The PDK used here is IHP SG13G2 with a modified .lib file: the timing, capacitance and power values were changed, while the .lef, .gds and wire RC files are unchanged. All results below are for the modified .lib, and differ from what the original PDK gives.

==> src/rtl/leer_cache.sv <==
// leer_cache: read-side controller for a 4-set, 4-way cache.
// Looks up requests in local tag/valid/data storage, fetches misses from
// memory over a req/ack handshake and refills the way chosen by the
// external round-robin replacement block.
module leer_cache #(
    parameter int unsigned TAG_W  = 6,
    parameter int unsigned DATA_W = 8
) (
    input  logic                i_clk,
    input  logic                i_rst_n,
    input  logic                i_rd_req,
    input  logic [TAG_W+1:0]    i_addr,
    output logic                o_busy,
    output logic                o_rd_valid,
    output logic                o_hit,
    output logic [DATA_W-1:0]   o_rd_data,
    output logic                o_mem_req,
    output logic [TAG_W+1:0]    o_mem_addr,
    input  logic                i_mem_ack,
    input  logic [DATA_W-1:0]   i_mem_data,
    output logic                o_modify,
    output logic                o_block,
    output logic [1:0]          o_index,
    input  logic [3:0]          i_en_wr
);

    localparam int unsigned ADDR_W = TAG_W + 2;
    localparam int unsigned NSETS  = 4;
    localparam int unsigned NWAYS  = 4;

    typedef enum logic [1:0] {
        S_IDLE,
        S_LOOKUP,
        S_MISS,
        S_REFILL
    } state_t;

    state_t              state_q, state_d;
    logic [ADDR_W-1:0]   addr_q, addr_d;
    logic [DATA_W-1:0]   fill_q, fill_d;
    logic [DATA_W-1:0]   rd_data_q, rd_data_d;
    logic                busy_q, busy_d;
    logic                rd_valid_q, rd_valid_d;
    logic                hit_q, hit_d;
    logic                mem_req_q, mem_req_d;
    logic                modify_q, modify_d;
    logic                block_q, block_d;

    logic [NWAYS-1:0]    valid_q [NSETS];
    logic [TAG_W-1:0]    tag_q   [NSETS][NWAYS];
    logic [DATA_W-1:0]   data_q  [NSETS][NWAYS];

    logic [1:0]          set_c;
    logic [TAG_W-1:0]    tag_c;
    logic                wr_c;
    logic                hit_c;
    logic [DATA_W-1:0]   hit_data_c;

    assign set_c = addr_q[1:0];
    assign tag_c = addr_q[ADDR_W-1:2];
    assign wr_c  = (state_q == S_REFILL);

    // Tag compare across the latched set; lowest-numbered matching way wins.
    always_comb begin
        hit_c      = 1'b0;
        hit_data_c = '0;
        for (int w = 0; w < int'(NWAYS); w++) begin
            if (!hit_c && valid_q[set_c][w] && (tag_q[set_c][w] == tag_c)) begin
                hit_c      = 1'b1;
                hit_data_c = data_q[set_c][w];
            end
        end
    end

    // Valid bits: cleared by reset, set for every enabled way on refill.
    always_ff @(posedge i_clk or negedge i_rst_n) begin
        if (!i_rst_n) begin
            for (int s = 0; s < int'(NSETS); s++) begin
                valid_q[s] <= '0;
            end
        end else if (wr_c) begin
            valid_q[set_c] <= valid_q[set_c] | i_en_wr;
        end
    end

    // Tag and data arrays are not reset; written only for enabled ways on refill.
    always_ff @(posedge i_clk) begin
        if (wr_c) begin
            for (int w = 0; w < int'(NWAYS); w++) begin
                if (i_en_wr[w]) begin
                    tag_q[set_c][w]  <= tag_c;
                    data_q[set_c][w] <= fill_q;
                end
            end
        end
    end

    // State and output registers.
    always_ff @(posedge i_clk or negedge i_rst_n) begin
        if (!i_rst_n) begin
            state_q    <= S_IDLE;
            addr_q     <= '0;
            fill_q     <= '0;
            rd_data_q  <= '0;
            busy_q     <= 1'b0;
            rd_valid_q <= 1'b0;
            hit_q      <= 1'b0;
            mem_req_q  <= 1'b0;
            modify_q   <= 1'b0;
            block_q    <= 1'b0;
        end else begin
            state_q    <= state_d;
            addr_q     <= addr_d;
            fill_q     <= fill_d;
            rd_data_q  <= rd_data_d;
            busy_q     <= busy_d;
            rd_valid_q <= rd_valid_d;
            hit_q      <= hit_d;
            mem_req_q  <= mem_req_d;
            modify_q   <= modify_d;
            block_q    <= block_d;
        end
    end

    // Next-state and next-output logic; state-decoded outputs are computed
    // from the next state so they are registered yet aligned with the state.
    always_comb begin
        state_d    = state_q;
        addr_d     = addr_q;
        fill_d     = fill_q;
        rd_data_d  = rd_data_q;
        rd_valid_d = 1'b0;
        hit_d      = hit_q;
        mem_req_d  = mem_req_q;

        case (state_q)
            S_IDLE: begin
                if (i_rd_req) begin
                    addr_d  = i_addr;
                    state_d = S_LOOKUP;
                end
            end
            S_LOOKUP: begin
                if (hit_c) begin
                    rd_valid_d = 1'b1;
                    hit_d      = 1'b1;
                    rd_data_d  = hit_data_c;
                    state_d    = S_IDLE;
                end else begin
                    mem_req_d  = 1'b1;
                    state_d    = S_MISS;
                end
            end
            S_MISS: begin
                if (i_mem_ack) begin
                    fill_d    = i_mem_data;
                    mem_req_d = 1'b0;
                    state_d   = S_REFILL;
                end
            end
            S_REFILL: begin
                rd_valid_d = 1'b1;
                hit_d      = 1'b0;
                rd_data_d  = fill_q;
                state_d    = S_IDLE;
            end
            default: begin
                state_d = S_IDLE;
            end
        endcase

        busy_d   = (state_d != S_IDLE);
        modify_d = (state_d == S_REFILL);
        block_d  = (state_d == S_REFILL);
    end

    assign o_busy     = busy_q;
    assign o_rd_valid = rd_valid_q;
    assign o_hit      = hit_q;
    assign o_rd_data  = rd_data_q;
    assign o_mem_req  = mem_req_q;
    assign o_mem_addr = addr_q;
    assign o_modify   = modify_q;
    assign o_block    = block_q;
    assign o_index    = addr_q[1:0];

endmodule
==> config.mk <==
export PLATFORM = ihp-sg13g2
export DESIGN_NAME = leer_cache
export DESIGN_NICKNAME = d
export VERILOG_FILES = /design/src/rtl/leer_cache.sv
export SDC_FILE = /design/constraint.sdc
export NUM_CORES = 1
export LEC_CHECK = 0
export BUFFER_PORTS_ARGS = -buffer_cell sg13g2_buf_2
export CAP_MARGIN = 20
export CORE_MARGIN = 20
export CORE_UTILIZATION = 55
export CTS_BUF_LIST = sg13g2_buf_2
export CTS_CLUSTER_DIAMETER = 50
export DETAILED_ROUTE_END_ITERATION = 10
export LIB_FILES = /design/modified/sg13g2_stdcell_typ_1p20V_25C.lib
export PLACE_DENSITY_LB_ADDON = 0.3
export REMOVE_ABC_BUFFERS = 1
export SLEW_MARGIN = 30
export SYNTH_ARGS = -nofsm -noshare
export SYNTH_HDL_FRONTEND = slang
export SYNTH_SLANG_ARGS = --single-unit
==> constraint.sdc <==
create_clock -name i_clk -period 5.68 [get_ports i_clk]
set_input_delay 0.852 -clock i_clk [delete_from_list [all_inputs] [get_ports i_clk]]
set_output_delay 0.852 -clock i_clk [all_outputs]
set_load 0.01 [all_outputs]
==> ihp-sg13g2_excerpts/config.mk <==
# From ihp-sg13g2/config.mk (excerpt)
# The design's config.mk overrides what is set with ?=.
export DONT_USE_CELLS += \
sg13g2_lgcp_1 \
sg13g2_sighold \
sg13g2_slgcp_1 \
sg13g2_dfrbp_2
export IO_PLACER_V ?= Metal2
export IO_PLACER_H ?= Metal3
export MIN_ROUTING_LAYER    ?= Metal2
export MAX_ROUTING_LAYER    ?= Metal5
==> ihp-sg13g2_excerpts/tech.lef <==
# From ihp-sg13g2/lef/sg13g2_tech.lef (excerpt)
LAYER Metal1
  TYPE ROUTING ;
  DIRECTION HORIZONTAL ;
  PITCH 0.42 ;
  WIDTH 0.16 ;
END Metal1
LAYER Metal2
  TYPE ROUTING ;
  DIRECTION VERTICAL ;
  PITCH 0.48 ;
  WIDTH 0.20 ;
END Metal2
LAYER Metal3
  TYPE ROUTING ;
  DIRECTION HORIZONTAL ;
  PITCH 0.42 ;
  WIDTH 0.20 ;
END Metal3
LAYER Metal4
  TYPE ROUTING ;
  DIRECTION VERTICAL ;
  PITCH 0.48 ;
  WIDTH 0.20 ;
END Metal4
LAYER Metal5
  TYPE ROUTING ;
  DIRECTION HORIZONTAL ;
  PITCH 0.42 ;
  WIDTH 0.20 ;
END Metal5
# From ihp-sg13g2/lef/sg13g2_stdcell.lef (excerpt)
SITE CoreSite
  CLASS CORE ;
  SIZE 0.48 BY 3.78 ;
END CoreSite
==> ihp-sg13g2_excerpts/setRC.tcl <==
# From ihp-sg13g2/setRC.tcl (excerpt)
# Resistance in kohm and capacitance in pF, per um of wire. Final timing uses extracted values instead.
set_layer_rc -layer Metal2 -resistance 2.53519E-03 -capacitance 1.69121E-04
set_layer_rc -layer Metal3 -resistance 1.54329E-03 -capacitance 1.82832E-04
set_layer_rc -layer Metal4 -resistance 6.31424E-04 -capacitance 1.66454E-04
set_layer_rc -layer Metal5 -resistance 6.84051E-04 -capacitance 8.57431E-05
set_wire_rc -signal -resistance 2.07259E-03 -capacitance 1.73072E-04
set_wire_rc -clock -resistance 2.48603E-03 -capacitance 1.44812E-04
==> ihp-sg13g2_excerpts/modified/cells.lib <==
/* Modified .lib (not the original IHP SG13G2 values) */
/* Excerpt of the modified library that the flow read. Cells: for some kinds of gate, the type with
   the most instances after synthesis (run 1). Some cells of the worst setup path after layout (run
   1) are included. Delay tables are given for some arcs of that path, cut to the rows and columns
   near its slews and loads. Where several tables fit an arc's edges, the slowest sets its delay;
   tables that set no delay on this path are left out. Further tables are examples, with their first
   few index points only. Other cells, attributes and tables are omitted. */
/* /design/modified/sg13g2_stdcell_typ_1p20V_25C.lib (modified) */
library (sg13g2_stdcell_typ_1p20V_25C) {
  delay_model : table_lookup;
  capacitive_load_unit (1,pf);
  leakage_power_unit : "1pW";
  time_unit : "1ns";
  voltage_unit : "1V";
  input_threshold_pct_fall : 50;
  input_threshold_pct_rise : 50;
  nom_voltage : 1.2;
  output_threshold_pct_fall : 50;
  output_threshold_pct_rise : 50;
  slew_lower_threshold_pct_fall : 20;
  slew_lower_threshold_pct_rise : 20;
  slew_upper_threshold_pct_fall : 80;
  slew_upper_threshold_pct_rise : 80;
  power_lut_template (POWER_7x7ds1) {
    variable_1 : input_transition_time;
    variable_2 : total_output_net_capacitance;
  }
  lu_table_template (TIMING_DELAY_7x7ds1) {
    variable_1 : input_net_transition;
    variable_2 : total_output_net_capacitance;
  }
  power_lut_template (passive_POWER_7x1ds1) {
    variable_1 : input_transition_time;
  }
  cell (sg13g2_a21oi_1) {
    area : 9.072;
    cell_leakage_power : 137.372;
    pin (Y) {
      direction : "output";
      function : "!((A1*A2)+B1)";
      max_capacitance : 0.3;
    }
    pin (A1) {
      direction : "input";
      capacitance : 0.00382768;
    }
    pin (A2) {
      direction : "input";
      capacitance : 0.00387285;
    }
    pin (B1) {
      direction : "input";
      capacitance : 0.00365543;
    }
  }
  cell (sg13g2_a22oi_1) {
    area : 10.8486;
    pin (Y) {
      direction : "output";
      function : "!((A1*A2)+(B1*B2))";
      max_capacitance : 0.3;
      timing () {
        related_pin : "B2";
        timing_sense : negative_unate;
        timing_type : combinational;
        when : "(A1 * !A2)";
        cell_fall (TIMING_DELAY_7x7ds1) {
          index_1 ("0.3294, 0.6408");
          index_2 ("0.001, 0.0234");
          values ( \
            "0.189971, 0.533998", \
            "0.245021, 0.704246" \
          );
        }
      }
    }
    pin (A1) {
      direction : "input";
      capacitance : 0.00394158;
    }
    pin (A2) {
      direction : "input";
      capacitance : 0.00393153;
    }
    pin (B1) {
      direction : "input";
      capacitance : 0.00385809;
    }
    pin (B2) {
      direction : "input";
      capacitance : 0.00382955;
    }
  }
  cell (sg13g2_and2_1) {
    area : 9.072;
    cell_leakage_power : 140.362;
    pin (X) {
      direction : "output";
      function : "(A*B)";
      max_capacitance : 0.3;
      timing () {
        related_pin : "A";
        timing_sense : positive_unate;
        timing_type : combinational;
        cell_rise (TIMING_DELAY_7x7ds1) {
          index_1 ("0.0186, 0.0966, 0.174");
          index_2 ("0.001, 0.0234, 0.039");
          values ( \
            "0.0981203, 0.199921, 0.264602", \
            "0.145761, 0.249003, 0.313571", \
            "0.177024, 0.281489, 0.346391" \
          );
        }
      }
    }
    pin (A) {
      direction : "input";
      capacitance : 0.00287309;
    }
    pin (B) {
      direction : "input";
      capacitance : 0.00286582;
    }
  }
  cell (sg13g2_buf_1) {
    area : 7.2576;
    cell_leakage_power : 183.126;
    pin (X) {
      direction : "output";
      function : "A";
      max_capacitance : 0.3;
      timing () {
        related_pin : "A";
        timing_sense : positive_unate;
        timing_type : combinational;
        cell_rise (TIMING_DELAY_7x7ds1) {
          index_1 ("0.0186, 0.0966, 0.174");
          index_2 ("0.039, 0.0648, 0.108, 0.18");
          values ( \
            "0.297126, 0.431632, 0.656312, 1.03078", \
            "0.360676, 0.49497, 0.719995, 1.09428", \
            "0.400821, 0.535342, 0.760065, 1.13492" \
          );
        }
      }
    }
    pin (A) {
      direction : "input";
      capacitance : 0.0028066;
    }
  }
  cell (sg13g2_dfrbpq_1) {
    area : 48.9888;
    cell_leakage_power : 944.455;
    pin (Q) {
      direction : "output";
      function : "IQ";
      max_capacitance : 0.3;
      timing () {
        related_pin : "CLK";
        timing_sense : non_unate;
        timing_type : rising_edge;
        cell_rise (TIMING_DELAY_7x7ds1) {
          index_1 ("0.0186, 0.0966, 0.174");
          index_2 ("0.001, 0.0234");
          values ( \
            "0.254789, 0.361136", \
            "0.316029, 0.423314", \
            "0.35787, 0.464957" \
          );
        }
      }
    }
    pin (CLK) {
      direction : "input";
      capacitance : 0.00243732;
      internal_power () {
        rise_power (passive_POWER_7x1ds1) {
          index_1 ("0.0186, 0.0966");
          values ( \
            "0.0124829, 0.0120464" \
          );
        }
      }
    }
    pin (D) {
      direction : "input";
      capacitance : 0.00124927;
    }
    pin (RESET_B) {
      direction : "input";
      capacitance : 0.00447626;
    }
    ff (IQ,IQN) {
      clear : "RESET_B'";
      clocked_on : "CLK";
      next_state : "D";
    }
  }
  cell (sg13g2_inv_1) {
    area : 5.4432;
    cell_leakage_power : 65.5233;
    pin (Y) {
      direction : "output";
      function : "!(A)";
      max_capacitance : 0.3;
      timing () {
        related_pin : "A";
        timing_sense : negative_unate;
        timing_type : combinational;
        cell_rise (TIMING_DELAY_7x7ds1) {
          index_1 ("0.0186, 0.0966, 0.174");
          index_2 ("0.001, 0.0234, 0.039");
          values ( \
            "0.0339318, 0.14008, 0.211426", \
            "0.0657251, 0.210175, 0.284364", \
            "0.0816078, 0.265699, 0.348541" \
          );
        }
      }
    }
    pin (A) {
      direction : "input";
      capacitance : 0.00335492;
    }
  }
  cell (sg13g2_mux2_1) {
    area : 18.144;
    cell_leakage_power : 514.849;
    pin (X) {
      direction : "output";
      function : "(!S*A0)+(S*A1)";
      max_capacitance : 0.3;
      internal_power () {
        related_pin : "S";
        rise_power (POWER_7x7ds1) {
          index_1 ("0.0186, 0.0966, 0.174");
          index_2 ("0.001, 0.0234");
          values ( \
            "0.0120721, 0.0125783", \
            "0.0119506, 0.0124312", \
            "0.0119091, 0.0122955" \
          );
        }
      }
    }
    pin (A0) {
      direction : "input";
      capacitance : 0.00239127;
    }
    pin (A1) {
      direction : "input";
      capacitance : 0.00248076;
    }
    pin (S) {
      direction : "input";
      capacitance : 0.00434327;
    }
  }
  cell (sg13g2_mux4_1) {
    area : 38.1024;
    pin (X) {
      direction : "output";
      function : "(A0*(!S0*!S1))+(A1*(S0*!S1))+(A2*(!S0*S1))+(A3*(S0*S1))";
      max_capacitance : 0.3;
      timing () {
        related_pin : "S0";
        timing_sense : negative_unate;
        timing_type : combinational;
        when : "(A2 * !A3 * S1)";
        cell_fall (TIMING_DELAY_7x7ds1) {
          index_1 ("0.174, 0.3294, 0.6408");
          index_2 ("0.001, 0.0234, 0.039");
          values ( \
            "0.527161, 0.691012, 0.772001", \
            "0.602601, 0.766065, 0.846725", \
            "0.715309, 0.879317, 0.959709" \
          );
        }
      }
    }
    pin (A0) {
      direction : "input";
      capacitance : 0.00239286;
    }
    pin (A1) {
      direction : "input";
      capacitance : 0.00237338;
    }
    pin (A2) {
      direction : "input";
      capacitance : 0.0023917;
    }
    pin (A3) {
      direction : "input";
      capacitance : 0.00244482;
    }
    pin (S0) {
      direction : "input";
      capacitance : 0.00709395;
    }
    pin (S1) {
      direction : "input";
      capacitance : 0.00431552;
    }
  }
  cell (sg13g2_nand2_1) {
    area : 7.2576;
    cell_leakage_power : 78.8082;
    pin (Y) {
      direction : "output";
      function : "!(A*B)";
      max_capacitance : 0.3;
      timing () {
        related_pin : "A";
        timing_sense : negative_unate;
        timing_type : combinational;
        cell_rise (TIMING_DELAY_7x7ds1) {
          index_1 ("0.0186, 0.0966");
          index_2 ("0.001, 0.0234");
          values ( \
            "0.0327139, 0.125079", \
            "0.0629361, 0.186499" \
          );
        }
      }
      internal_power () {
        related_pin : "B";
        rise_power (POWER_7x7ds1) {
          index_1 ("0.0186, 0.0966, 0.174");
          index_2 ("0.001, 0.0234");
          values ( \
            "0.00186061, 0.00200133", \
            "0.0017151, 0.00187149", \
            "0.00182606, 0.00181267" \
          );
        }
      }
    }
    pin (A) {
      direction : "input";
      capacitance : 0.00317452;
    }
    pin (B) {
      direction : "input";
      capacitance : 0.00327593;
    }
  }
  cell (sg13g2_nor2_1) {
    area : 7.2576;
    cell_leakage_power : 110.288;
    pin (Y) {
      direction : "output";
      function : "!(A+B)";
      max_capacitance : 0.3;
    }
    pin (A) {
      direction : "input";
      capacitance : 0.00331434;
    }
    pin (B) {
      direction : "input";
      capacitance : 0.00318178;
    }
  }
  cell (sg13g2_nor3_2) {
    area : 16.3296;
    pin (Y) {
      direction : "output";
      function : "!(A+B+C)";
      max_capacitance : 0.6;
      timing () {
        related_pin : "B";
        timing_sense : negative_unate;
        timing_type : combinational;
        cell_rise (TIMING_DELAY_7x7ds1) {
          index_1 ("0.0186, 0.0966, 0.174");
          index_2 ("0.001, 0.0468");
          values ( \
            "0.11128, 0.463359", \
            "0.153499, 0.513399", \
            "0.178545, 0.558441" \
          );
        }
      }
    }
    pin (A) {
      direction : "input";
      capacitance : 0.00627806;
    }
    pin (B) {
      direction : "input";
      capacitance : 0.00626946;
    }
    pin (C) {
      direction : "input";
      capacitance : 0.00607332;
    }
  }
  cell (sg13g2_o21ai_1) {
    area : 9.072;
    cell_leakage_power : 219.087;
    pin (Y) {
      direction : "output";
      function : "!((A1+A2)*B1)";
      max_capacitance : 0.3;
      timing () {
        related_pin : "A1";
        timing_sense : negative_unate;
        timing_type : combinational;
        cell_rise (TIMING_DELAY_7x7ds1) {
          index_1 ("0.0186, 0.0966, 0.174");
          index_2 ("0.001, 0.0234");
          values ( \
            "0.0802098, 0.268352", \
            "0.114418, 0.307238", \
            "0.136661, 0.340518" \
          );
        }
      }
    }
    pin (A1) {
      direction : "input";
      capacitance : 0.00350641;
    }
    pin (A2) {
      direction : "input";
      capacitance : 0.00347422;
    }
    pin (B1) {
      direction : "input";
      capacitance : 0.00333802;
    }
  }
  cell (sg13g2_tiehi) {
    area : 7.2576;
    cell_leakage_power : 83.0345;
    pin (L_HI) {
      direction : "output";
      function : "1";
    }
  }
  cell (sg13g2_xnor2_1) {
    area : 14.5152;
    cell_leakage_power : 212.296;
    pin (Y) {
      direction : "output";
      function : "!(A^B)";
      max_capacitance : 0.3;
    }
    pin (A) {
      direction : "input";
      capacitance : 0.00624019;
    }
    pin (B) {
      direction : "input";
      capacitance : 0.00564802;
    }
  }
  cell (sg13g2_xor2_1) {
    area : 14.5152;
    pin (X) {
      direction : "output";
      function : "(A^B)";
      max_capacitance : 0.3;
      timing () {
        related_pin : "B";
        timing_sense : positive_unate;
        timing_type : combinational;
        when : "!A";
        cell_fall (TIMING_DELAY_7x7ds1) {
          index_1 ("0.0966, 0.174");
          index_2 ("0.001, 0.0234");
          values ( \
            "0.169389, 0.263546", \
            "0.201484, 0.298011" \
          );
        }
      }
    }
    pin (A) {
      direction : "input";
      capacitance : 0.00637725;
    }
    pin (B) {
      direction : "input";
      capacitance : 0.00570053;
    }
  }
}
(results with the modified .lib)
; ---- Yosys cells after proc, flatten, opt, wreduce, memory -nomap -nowiden
; Memory sizes are Yosys's and may differ from the RTL's.
; Cells that the tools add are included.
[classes]
bitwise_logic = 2
n_reduce_logical = 19
eq_ne = 11
mux = 39
magnitude_cmp = 2
[ops]
columns = op, count
row1 = 8-bit two-way mux, 5
row2 = 6-bit equality test, 4
row3 = 1-bit two-way mux, 20
row4 = 16-bit bitwise mux, 1
row5 = 8-bit case mux with 2 select lines, 1
row6 = 4-bit two-way mux, 3
row7 = 4-bit binary-select mux with 2-bit select, 1
row8 = 4-bit demux with 2-bit select, 1
row9 = 1-bit logical AND, 8
row10 = 2-bit case mux with 4 select lines, 1
row11 = 2-bit equality test (second input constant), 3
row12 = 2-bit two-way mux, 3
row13 = 2-bit != test (second input constant), 3
row14 = 1-bit case mux with 2 select lines, 3
row15 = 2-bit AND reduction, 3
row16 = 2-bit nonzero test, 3
row17 = 4-bit bitwise OR, 1
row18 = 3-bit >= comparator (second input constant), 1
row19 = 1-bit zero test, 3
row20 = 3-bit by 1-bit less-than comparator with 1-bit output (second input constant), 1
row21 = 2-bit inverter with 3-bit output, 1
row22 = 3-bit AND reduction, 1
row23 = 2-bit by 1-bit equality test with 1-bit output (second input constant), 1
row24 = 2-bit zero test, 1
[word_totals]
mem_bits_rw = 224
n_memories = 2
input_bits = 24
out_inout_bits = 24
wordCells = 88
register_bits = 47
[mem_list]
columns = name, depth, width, rd, rd_ports_with_merged_regs, wr, line
row1 = data_q, 4, 32, 1, 0, 1, 51  ; logic [DATA_W-1:0] data_q [NSETS][NWAYS];
row2 = tag_q, 4, 24, 1, 0, 1, 50  ; logic [TAG_W-1:0] tag_q [NSETS][NWAYS];

; ---- Logic depth before layout (Yosys ltp)
; Gate-level depths: netlist (run 1).
[depth]
ltp_word = 21
ltp_mapped = 13

; ---- Worst setup path before layout (run 1)
; No wires, ideal clock.
[synth_path]
path_kind = register to register
from = register addr_q[1] (netlist: o_mem_addr[1])
to = register rd_data_q[0] (netlist: o_rd_data[0])
setup_slack_ns = 2.059
setup_time_ns = 0.223
stages_incl_launch_ff = 10
path_buffers = 5
arrival_ns = 3.399
synth_period_minus_slack_ns = 3.621
cell_sequence = dfrbpq_1 > buf_16 > buf_16 > buf_8 > buf_8 > buf_1 > mux4_1 > a221oi_1 > a22oi_1 > mux2_1
[synth_via]
elab_chain_len = 20
word_cells_on_any_way = 32
cone_classes = eq/ne (5) / mux (13) / bitwise (1) / reduce/logical (11) / memory (2)
[synth_lines]
columns = item, line
row1 = start: declaration, 39  ; logic [ADDR_W-1:0] addr_q, addr_d;
row2 = start signal: assignment, 113  ; addr_q <= addr_d;
row3 = "parallel branches: the longest is 20 deep, another holds memory 4 x 24 bit", n/a
row4 = end signal: assignment, 115  ; rd_data_q <= rd_data_d;
row5 = end: declaration, 41  ; logic [DATA_W-1:0] rd_data_q, rd_data_d;
; Several ways; the timed one is not identified. The select of a mux whose other input is x is not followed.
; A chain may end at the register's enable or synchronous reset.

; ---- Final worst setup path (run 1)
[layout_path]
from = register addr_q[0] (netlist: o_mem_addr[0])
to = register rd_data_q[2] (netlist: o_rd_data[2])
; Same word-level chain as after synthesis.

; ---- Use of the excerpt's cells after synthesis (run 1)
[synth_cells_by_type]
columns = cell, count, total_area_um2
row1 = dfrbpq_1, 271, 13276.0
row2 = mux2_1, 215, 3901.0
row3 = nand2_1, 60, 435.5
row4 = mux4_1, 56, 2133.7
row5 = buf_1, 48, 348.4
row6 = o21ai_1, 46, 417.3
row7 = xnor2_1, 22, 319.3
row8 = nor2_1, 22, 159.7
row9 = and2_1, 15, 136.1
row10 = a21oi_1, 13, 117.9
row11 = inv_1, 13, 70.8
row12 = a22oi_1, 8, 86.8
row13 = xor2_1, 6, 87.1
row14 = nor3_2, 4, 65.3
row15 = tiehi, 1, 7.3
row16 = types not in the excerpt (12), 78, 1114.0
row17 = all cells, 878, 22676.1

; ---- Cell delays on the worst setup path of the routed design (run 1)
; With extracted wires. A load is pins plus wire; the timer also models wire resistance, so a delay can differ from the table's value at that load.
[layout_path_start]
path_kind = register to register
launch_clk_at_ns = 0.9861
[layout_path_arcs]
columns = cell, arc, edge_in_out, wire_delay_in_ns, input_transition_ns, fanout, load_cap_pF, arc_delay_ns
row1 = dfrbpq_1, CLK -> Q, rise -> rise, 0.0000, 0.1529, 5, 0.0217, 0.4453
row2 = buf_1, A -> X, rise -> rise, 0.0000, 0.1550, 8, 0.0734, 0.5691
row3 = mux4_1, S0 -> X, rise -> fall, 0.0017, 0.5648, 1, 0.0070, 0.7318
row4 = xor2_1, B -> X, fall -> fall, 0.0001, 0.1250, 1, 0.0078, 0.2102
row5 = nor3_2, B -> Y, fall -> rise, 0.0001, 0.1691, 3, 0.0229, 0.3580
row6 = a221oi_1, A2 -> Y, rise -> fall, 0.0007, 0.3237, 1, 0.0035, 0.3278
row7 = buf_1, A -> X, fall -> fall, 0.0000, 0.2190, 8, 0.0767, 0.5441
row8 = a221oi_1, A1 -> Y, fall -> rise, 0.0013, 0.4503, 1, 0.0157, 0.7092
row9 = a22oi_1, B2 -> Y, rise -> fall, 0.0004, 0.5678, 1, 0.0038, 0.2852
row10 = mux2_1, A1 -> X, fall -> fall, 0.0000, 0.2880, 1, 0.0017, 0.3684
[layout_path_end]
arrival_ns = 5.5395
required_time_ns = 6.4725
setup_slack_ns = 0.9330

(results with the modified .lib)
==> reports/results.txt, run 1 <==
Skew final: 88.7 ps
Final Max Tran Viols: 0
Worst R2R End: o_rd_data[2]
Yosys top cell by area: dfrbpq_1
Setup TNS: 0 ps
HPWL after DPL: 30100 um
Critical path launch point type: flip-flop
Core box area: 40600 um^2
CTS H-tree lvls: 3
IO buf count: 47
Gr ovfl total: 0
Critical setup path kind: flip-flop to flip-flop
Clock transition at path regs: 150 ps
Slew HR: 74.8%
Critical Path Source: o_mem_addr[0]
Worst hold path type: input pin to flip-flop
# rows: 53
Post-DP Area: 24400 um^2
Initial core utilization: 55.9%
Worst EP required: 6470 ps
Ant diodes: 0
Min Tclk post-route: 4750 ps
Max_cap viols: 0
Layout area overhead: 10.7%
CTS tree: done
Antenna-violating nets left: 0
Status: complete, no violations
Final instance area: 25100 um^2
Latest clock arrival within the worst-skew pair: 990 ps
P_leak: 1680 nW
Synth cell count leaders: 271 x dfrbpq_1, 215 x mux2_1, 60 x nand2_1, 56 x mux4_1, 48 x buf_1
Fmax: 0.211 GHz
Die width: 243 um
Most numerous cell in the Yosys netlist: dfrbpq_1
Top cell type's share of synthesized area: 58.5%
Endpoints failing hold: 0
CTS buffer count: 47
Tot Pwr: 7.19 mW
DRT iter0 DRCs: 363
Post-Synthesis Cells: 878
Clock sinks: 271
Vias in the first global route: 8035
RR Startpoint: o_mem_addr[0]
Reg-to-reg slack, setup: 930 ps
DR WL/cell: 33.1 um
Area contributors post-synth: dfrbpq_1 59%, mux2_1 17%, mux4_1 9.4%, nand2_1 1.9%, o21ai_1 1.8%
Initial antenna violation count: 0
First-pass GRT wire length: 60600 um
Nets: 1233
Final wirelength: 40600 um
Max IR drop VDD: 2.73 mV
Sequential-to-total area share from yosys stat: 58.5%
Worst Max-Slew Pin Slew: 632 ps
Tap Cells: 0
Drt via density: 6.06
Yosys warns: 1
Period utilisation layout: 83.6%
Root Buffer: buf_2
Most used flip-flop cell after synthesis: dfrbpq_1
Overall Global Routing Usage: 9.11%
R2R depth: 9
Routed vias: 7425
Power density cells: 286 nW/um^2
Total Die Area: 59100 um^2
Number of fillers in the final layout: 1944
Synthesized cell area: 22700 um^2
Die H: 243 um
CP endpoint: o_rd_data[2]
I/O Pins: 48
Max-fanout violation count: 0
Largest net degree at the start of global routing: 9
RePlAce Congestion: 0.478
Final Core Density: 61.9%
Detailed Routing Iterations Pass 1: 4
RSZ-0062 raised after global routing: false
Synth unique cells: 27
Min Hold Slack: 171 ps
Setup crit end kind: flip-flop
CP arrival: 5540 ps
Seq cells post-synth: 271
Share of cells above drive strength 1: 10.1%
Clock tree buffer depth: 3
Worst-path maximum fanout: 8
Setup violations, final: 0
Mean Syn Cell Area: 25.8 um^2
DR DRC count: 0
worst max-delay path, cell delays in order, from the launching register on:
cell      delay, ps
dfrbpq_1        450
buf_1           570
mux4_1          730
xor2_1          210
nor3_2          360
a221oi_1        330
buf_1           540
a221oi_1        710
a22oi_1         290
mux2_1          370
power breakdown:
part           internal [mW]  switching, mW
Clock                  0.176          0.410
Sequential              4.09          0.323
Combinational           1.36          0.827
how the worst min path moves through the flow:
stage / from / endpoint / slack, ps / depth (start not counted)
after floorplan: data_q[3][0] / data_q[3][0] / 420 / 2
after global placement: data_q[3][29] / data_q[3][29] / 440 / 2
after detailed placement: data_q[3][21] / data_q[3][21] / 450 / 2
after CTS: i_mem_data[1] / fill_q[1] / 60 / 3
after global routing: i_mem_data[7] / fill_q[7] / 4 / 3
final: i_mem_data[7] / fill_q[7] / 170 / 3
flip-flops by register name, indices dropped and copies added (netlist names), 2 cells and up:
name / flops
data_q: 128
tag_q: 96
valid_q: 16
fill_q: 8
o_mem_addr: 8
o_rd_data: 8
state_q: 2
cell usage in the layout, fill, tap and decap left out, drive strengths merged, types with 15 or more instances in the layout:
master	count
dfrbpq	271
tiehi	224
mux2	215
buf	196
nand2	61
mux4	56
o21ai	46
nor2	22
xnor2	22
inv	22
a21oi	16
nand3	15
and2	15
cells by family after synthesis:
logic type                share of synthesized area (%)
buffers and inverters                              4.54
muxes                                              26.6
xor gates and xnor gates                           1.79
other                                            0.0320
and+or+nand+nor                                    4.46
DFF                                                58.5
AOI/OAI and AO/OA                                  4.02
repair_timing:
item | 4_1_cts | 5_1_grt
hold buffers | 0 | 4
setup buffers | 0 | 0
hold endpoints to repair | 0 | 4
resized for setup | 0 | 0
per-layer routing:
layer	track usage (%)	vias up	wire length [um]
Metal5	0	-	11
Metal1	-	3867	-
Metal3	16.0	142	19700
Metal2	20.7	3412	19600
Metal4	0.244	4	1380
layout make-up:
cell class	instances	area, um^2	share of cell area, %
inverter	13	70.8	0.282
sequential	271	13300	52.9
multi-input combinational	509	8360	33.3
timing repair buffer	143	1180	4.69
clock buffer	57	517	2.06
clock inverter	9	72.6	0.289
tie	224	1630	6.48
through the flow:
stage / setup WS (ps) / cells
after global routing: 701 / 1226
after global placement: 1100 / 1156
after floorplan: -623 / 1017
after detailed placement: 1010 / 1156
final: 933 / 1226
after CTS: 937 / 1222
Note: power is estimated with default switching activity, not from simulation.
==> inputs of run 2 (changes only) <==
==> constraint.sdc (replaced) <==
create_clock -name i_clk -period 4.9 [get_ports i_clk]
set_input_delay 0.735 -clock i_clk [delete_from_list [all_inputs] [get_ports i_clk]]
set_output_delay 0.735 -clock i_clk [all_outputs]
set_load 0.01 [all_outputs]
(results with the modified .lib)
==> run 2 against run 1 <==
Compared with the run above:
- sequential cell count did not move
- clock skew down 31 ps
- wire length up 1.7%
- setup slack worse by 560 ps
- non-clock buffer count rose by 8
- global-route usage up 0.15 points
- critical endpoint is now o_mem_addr[1]
==> reports/results.txt, run 2 (same netlist as run 1, synthesis figures left out) <==
Worst Max-Slew Pin Slew: 902 ps (was 632 ps)
Initial antenna violation count: 0 (unchanged)
Max FFs per register: 128 (unchanged)
Largest net degree at the start of global routing: 9 (unchanged)
CTS buffer count: 47 (unchanged)
P_leak: 1680 nW (about the same)
Commonest non-fill, non-tap cell in the layout: dfrbpq_1 (unchanged)
Skew final: 58.1 ps (was 88.7 ps)
Initial core utilization: 55.9% (unchanged)
Worst EP required: 4160 ps (was 6470 ps)
Metal2 WL: 21100 um (was 19600 um)
IO buf count: 47 (unchanged)
Max_cap viols: 0 (unchanged)
CP arrival: 3790 ps (was 5540 ps)
I/O Pins: 48 (unchanged)
Detailed Routing Iterations Pass 1: 4 (unchanged)
# rows: 53 (unchanged)
DR DRC count: 0 (unchanged)
Final Max Tran Viols: 0 (unchanged)
Metal4 Use GR: 0.0222% (was 0.244%)
Post_cts resized: 0 (unchanged)
CTS tree: done (unchanged)
Clock sinks: 271 (unchanged)
Clock transition at path regs: 150 ps (about the same)
Setup Fix Bufs, Post-CTS: 0 (unchanged)
Cell Chain, Critical Path: buf_2, buf_1, buf_1, buf_2 (was buf_1, mux4_1, xor2_1, nor3_2, a221oi_1, buf_1, a221oi_1, a22oi_1, mux2_1)
Latest clock arrival within the worst-skew pair: 990 ps (about the same)
First-pass GRT wire length: 61700 um (was 60600 um)
Antenna-violating nets left: 0 (unchanged)
Max-fanout violation count: 0 (unchanged)
Status: complete, no violations (unchanged)
Worst hold path type: input pin to flip-flop (unchanged)
HPWL after DPL: 30100 um (about the same)
Tot Pwr: 8.34 mW (was 7.19 mW)
Placed Cells: 1156 (unchanged)
Top flop regs: data_q x128, tag_q x96, valid_q x16 (unchanged)
Clock tree buffer depth: 3 (unchanged)
Setup crit end kind: output port (was flip-flop)
Gr ovfl total: 0 (unchanged)
DRT iter0 DRCs: 302 (was 363)
Worst-path maximum fanout: 8 (unchanged)
Max IR drop VDD: 6.30 mV (was 2.73 mV)
Final WS setup: 372 ps (was 933 ps)
Power density cells: 331 nW/um^2 (was 286 nW/um^2)
Routed vias: 7471 (was 7425)
Tap Cells: 0 (unchanged)
Final wirelength: 41400 um (was 40600 um)
Fmax: 0.221 GHz
Core box area: 40600 um^2 (unchanged)
Metal3 WL: 19500 um (was 19700 um)
Grt Metal3 use: 15.8% (was 16.0%)
Min Hold Slack: 83.5 ps (was 171 ps)
Finished Layout Cells: 1232 (was 1226)
Nets: 1241 (was 1233)
Ant diodes: 0 (unchanged)
RePlAce Congestion: 0.480 (was 0.478)
Metal4 wire len: 731 um (was 1380 um)
Die H: 243 um (unchanged)
Share of cells above drive strength 1: 10.8% (was 10.1%)
Die width: 243 um (unchanged)
Slowest cell on crit path: buf_1 (was mux4_1)
CP max stage delay: 690 ps (was 730 ps)
Critical path launch point type: flip-flop (unchanged)
Critical setup path kind: flip-flop to output port (was flip-flop to flip-flop)
Drt via density: 6.06 (about the same)
Min Tclk post-route: 4530 ps
Post-CTS Hold Fix Bufs: 6 (was 0)
Overall Global Routing Usage: 9.26% (was 9.11%)
Most flops, register: data_q (unchanged)
Setup violations, final: 0 (unchanged)
Slew HR: 64.0% (was 74.8%)
Pre-CTS WS: 470 ps (was 1010 ps)
RSZ-0062 raised after global routing: false (unchanged)
Most frequent cells in the layout: 271 x dfrbpq_1, 224 x tiehi, 215 x mux2_1 (unchanged)
Layout area overhead: 11.3% (was 10.7%)
CTS H-tree lvls: 3 (unchanged)
Vias in the first global route: 8192 (was 8035)
Number of fillers in the final layout: 1930 (was 1944)
Root Buffer: buf_2 (unchanged)
Metal2 usage: 21.9% (was 20.7%)
Period utilisation layout: 92.4%
Total Die Area: 59100 um^2 (unchanged)
GR peak layer: Metal2 (unchanged)
Endpoints failing hold: 0 (unchanged)
DR WL/cell: 33.6 um (was 33.1 um)
run 2: changes by cell type in the layout (fill, tap and decap cells not counted), sizes merged:
cell / previous run / this run
dlygate4sd3: 4 / 12
inv: 22 / 23
buf: 196 / 193
run 2: worst paths after layout:
check | start | endpoint | slack [ps] | depth (start not counted)
max | o_mem_addr[1] | o_mem_addr[1] | 370 | 4
min | i_addr[1] | o_mem_addr[1] | 80 | 3
max reg2reg | o_mem_addr[0] | o_rd_data[4] | 440 | 8
min reg2reg | valid_q[2] | valid_q[2] | 500 | 2
max in group asynchronous | i_rst_n | fill_q[2] | 3280 | 3
min in group asynchronous | i_rst_n | o_mem_addr[6] | 150 | 1
run 2: critical path: cells and delay by family, from the launching register on:
kind	cells	cell delay (ps)
buffers and inverters	4	2190
flip-flops	1	630
run 2: cell type report:
class / count / area, um^2 / area share [%]
multi-input combinational: 509 / 8360 / 33.1
inverter: 13 / 70.8 / 0.280
clock buffer: 54 / 490 / 1.94
tie: 224 / 1630 / 6.44
clock inverter: 10 / 79.8 / 0.316
timing repair buffer: 151 / 1330 / 5.26
sequential: 271 / 13300 / 52.6
run 2: per-stage QoR:
stage	setup TNS, ps	util [%]	area [um^2]
3_3_place_gp	0	60.3	24500
2_1_floorplan	-15550	-	23300
3_5_place_dp	0	60.3	24500
6_report	0	62.2	25200
5_1_grt	0	62.2	25200
4_1_cts	0	61.9	25100
run 2: metal layers:
metal / vias up / part of all wire (%)
Metal1: 3880 / -
Metal2: 3480 / 51
Metal3: 109 / 47
Metal4: 2 / 1.8
Metal5: - / 0.031
run 2: where the power goes:
| part | switching, mW | internal [mW] |
|---|---|---|
| sequential | 0.392 | 4.74 |
| combinational | 0.947 | 1.58 |
| clock | 0.480 | 0.196 |
==> inputs of run 3 (changes only) <==
--- a/config.mk
+++ b/config.mk
@@ -7,6 +7,7 @@
 export LEC_CHECK = 0
 export BUFFER_PORTS_ARGS = -buffer_cell sg13g2_buf_2
 export CAP_MARGIN = 20
+export CORE_ASPECT_RATIO = 1.75
 export CORE_MARGIN = 20
 export CORE_UTILIZATION = 55
 export CTS_BUF_LIST = sg13g2_buf_2
(results with the modified .lib)
==> run 3 against run 2 <==
Compared with the run above:
- wire length decreased by 3.4%
- hold slack improved by 100 ps
- sequential cell count unchanged
- sequential power about the same
- utilization decreased by 0.070 points
- clock power decreased by 9.7%
- register-to-register slack got worse by 150 ps
- clock skew increased by 9.2 ps
- critical endpoint is now data_q[1][5]
- highest routed layer is now Metal4
==> reports/results.txt, run 3 (same netlist as run 1, synthesis figures left out) <==
Metal4 Use GR: 0% (was 0.0222%)
Top flop regs: data_q x128, tag_q x96, valid_q x16 (unchanged)
Net Sw Power: 1.81 mW (was 1.82 mW)
DR DRC count: 0 (unchanged)
Overall Global Routing Usage: 9.00% (was 9.26%)
DR WL/cell: 32.6 um (was 33.6 um)
CTS buffer count: 43 (was 47)
Period utilisation layout: 94.1% (was 92.4%)
Most flops, register: data_q (unchanged)
Skew final: 67.3 ps (was 58.1 ps)
Latest clock arrival within the worst-skew pair: 970 ps (was 990 ps)
Max FFs per register: 128 (unchanged)
Cell Chain, Critical Path: buf_2, buf_1, buf_1, buf_1, nor2_1, and2_1, buf_1, mux2_1 (was buf_2, buf_1, buf_1, buf_2)
Min Hold Slack: 185 ps (was 83.5 ps)
Max IR drop VDD: 4.47 mV (was 6.30 mV)
CTS tree: done (unchanged)
Layout area overhead: 11.0% (was 11.3%)
Seq pwr share: 61.8% (was 61.6%)
Grt Metal3 use: 12.2% (was 15.8%)
Gr ovfl total: 0 (unchanged)
Max_cap viols: 0 (unchanged)
Worst hold start: i_addr[4] (was i_addr[1])
First-pass GRT wire length: 59900 um (was 61700 um)
Final WS setup: 291 ps (was 372 ps)
Detailed Routing Iterations Pass 1: 4 (unchanged)
Fmax: 0.217 GHz (was 0.221 GHz)
Worst Max-Slew Pin Slew: 788 ps (was 902 ps)
Clock transition at path regs: 150 ps (about the same)
Most used cell, CP: buf_1
Post-DP Area: 24500 um^2 (about the same)
RR Startpoint: o_mem_addr[1] (was o_mem_addr[0])
Final Max Tran Viols: 0 (unchanged)
Setup violations, final: 0 (unchanged)
Share of cells above drive strength 1: 9.62% (was 10.8%)
Pre-CTS WS: 23.9 ps (was 470 ps)
RePlAce Congestion: 0.486 (was 0.480)
Finished Layout Cells: 1226 (was 1232)
GR peak layer: Metal2 (unchanged)
Metal2 usage: 25.1% (was 21.9%)
# rows: 70 (was 53)
Commonest non-fill, non-tap cell in the layout: dfrbpq_1 (unchanged)
Initial core utilization: 56.0% (was 55.9%)
Critical path launch point type: flip-flop (unchanged)
Sw Ratio: 21.8% (about the same)
IO buf count: 47 (unchanged)
Hold Path Depth: 2 (was 3)
Tap Cells: 0 (unchanged)
Total Die Area: 59700 um^2 (was 59100 um^2)
Critical Path Source: o_mem_addr[1] (unchanged)
Status: complete, no violations (unchanged)
Number of fillers in the final layout: 1919 (was 1930)
Logic pwr share: 30.8% (was 30.3%)
Critical path's top delay family: buffers and inverters (unchanged)
DRT iter0 DRCs: 495 (was 302)
Tot Pwr: 8.30 mW (was 8.34 mW)
Final Core Density: 62.1% (was 62.2%)
Worst R2R End: data_q[1][5] (was o_rd_data[4])
I/O Pins: 48 (unchanged)
Min Tclk post-route: 4610 ps (was 4530 ps)
Worst EP required: 5640 ps (was 4160 ps)
CTS H-tree lvls: 3 (unchanged)
Setup TNS: 0 ps (unchanged)
Nets: 1245 (was 1241)
Hold endpoint: o_mem_addr[4] (was o_mem_addr[1])
Endpoints failing hold: 0 (unchanged)
WP buf/inv: 5 (was 4)
Die H: 309 um (was 243 um)
Core box area: 40500 um^2 (was 40600 um^2)
Root Buffer: buf_2 (unchanged)
Initial antenna violation count: 0 (unchanged)
Ant diodes: 0 (unchanged)
Setup crit end kind: flip-flop (was output port)
Reg-to-reg slack, setup: 290 ps (was 440 ps)
Drt via density: 6.15 (was 6.06)
Most frequent cells in the layout: 271 x dfrbpq_1, 224 x tiehi, 215 x mux2_1 (unchanged)
HPWL after DPL: 31100 um (was 30100 um)
Worst hold path type: input pin to flip-flop (unchanged)
Clock tree buffer depth: 3 (unchanged)
Slew HR: 68.6% (was 64.0%)
Vias in the first global route: 7935 (was 8192)
CP max stage delay: 590 ps (was 690 ps)
CP arrival: 5350 ps (was 3790 ps)
Placed Cells: 1163 (was 1156)
Critical setup path kind: flip-flop to flip-flop (was flip-flop to output port)
Int Pwr: 6.49 mW (was 6.52 mW)
Clock power frac: 7.4% (was 8.1%)
Antenna-violating nets left: 0 (unchanged)
Routed vias: 7539 (was 7471)
Clock sinks: 271 (unchanged)
Largest net degree at the start of global routing: 9 (unchanged)
Final wirelength: 40000 um (was 41400 um)
Worst-path maximum fanout: 8 (unchanged)
Max-fanout violation count: 0 (unchanged)
RSZ-0062 raised after global routing: false (unchanged)
R2R depth: 8 (unchanged)
Final instance area: 25200 um^2 (about the same)
Power density cells: 330 nW/um^2 (was 331 nW/um^2)
Slowest cell on crit path: buf_1 (unchanged)
P_leak: 1680 nW (about the same)
Die width: 193 um (was 243 um)
## run 3: changes by cell type in the layout (fill, tap and decap cells not counted)
cell	before	now
buf_1	79	89
inv_2	8	0
buf_2	113	108
inv_4	2	0
dlygate4sd3_1	12	11
## run 3: how the worst max path moves through the flow
stage / slack [ps] / endpoint / depth (start not counted)
global route: 20 / o_rd_data[0] / 11
floorplan: -1400 / o_rd_data[1] / 7
detailed placement: 20 / o_rd_data[6] / 8
global placement: 70 / o_rd_data[6] / 8
CTS: 190 / o_rd_data[0] / 9
finish: 290 / data_q[1][5] / 8
## run 3: worst reg2reg max path, stage by stage, from the launching register on
cell	delay (ps)
dfrbpq_1	480
buf_2	430
buf_1	590
buf_1	440
buf_1	570
nor2_1	520
and2_1	410
buf_1	500
mux2_1	440
## run 3: power groups by stage
stage               sequential [mW]  clock, mW  combinational, mW
finish                         5.13      0.612               2.55
global route                   5.21      0.690               2.72
CTS                            5.14      0.612               2.56
detailed placement             5.26          0               2.54
global placement               5.24          0               2.52
floorplan                      5.25          0               2.23
## run 3: per-layer routing
metal	wire [um]	vias up	part of all wire (%)
Metal5	0	-	0
Metal4	1180	0	3.0
Metal3	15100	140	38
Metal2	23700	3528	59
Metal1	-	3871	-
## run 3: what timing repair did
item / 4_1_cts / 5_1_grt
setup buffers: 2 / 0
gates resized for setup: 0 / 2
pin swaps: 1 / 0
hold buffers: 3 / 8
cloned: 0 / 0
endpoints found under the hold margin: 3 / 7
endpoints found under the setup margin: 3 / 4
## run 3: area by class of cell
class	count	area (um^2)	area share, %
clock buffer	50	454	1.80
timing repair buffer	159	1380	5.47
multi-input combinational	509	8360	33.2
inverter	13	70.8	0.281
sequential	271	13300	52.8
tie	224	1630	6.46
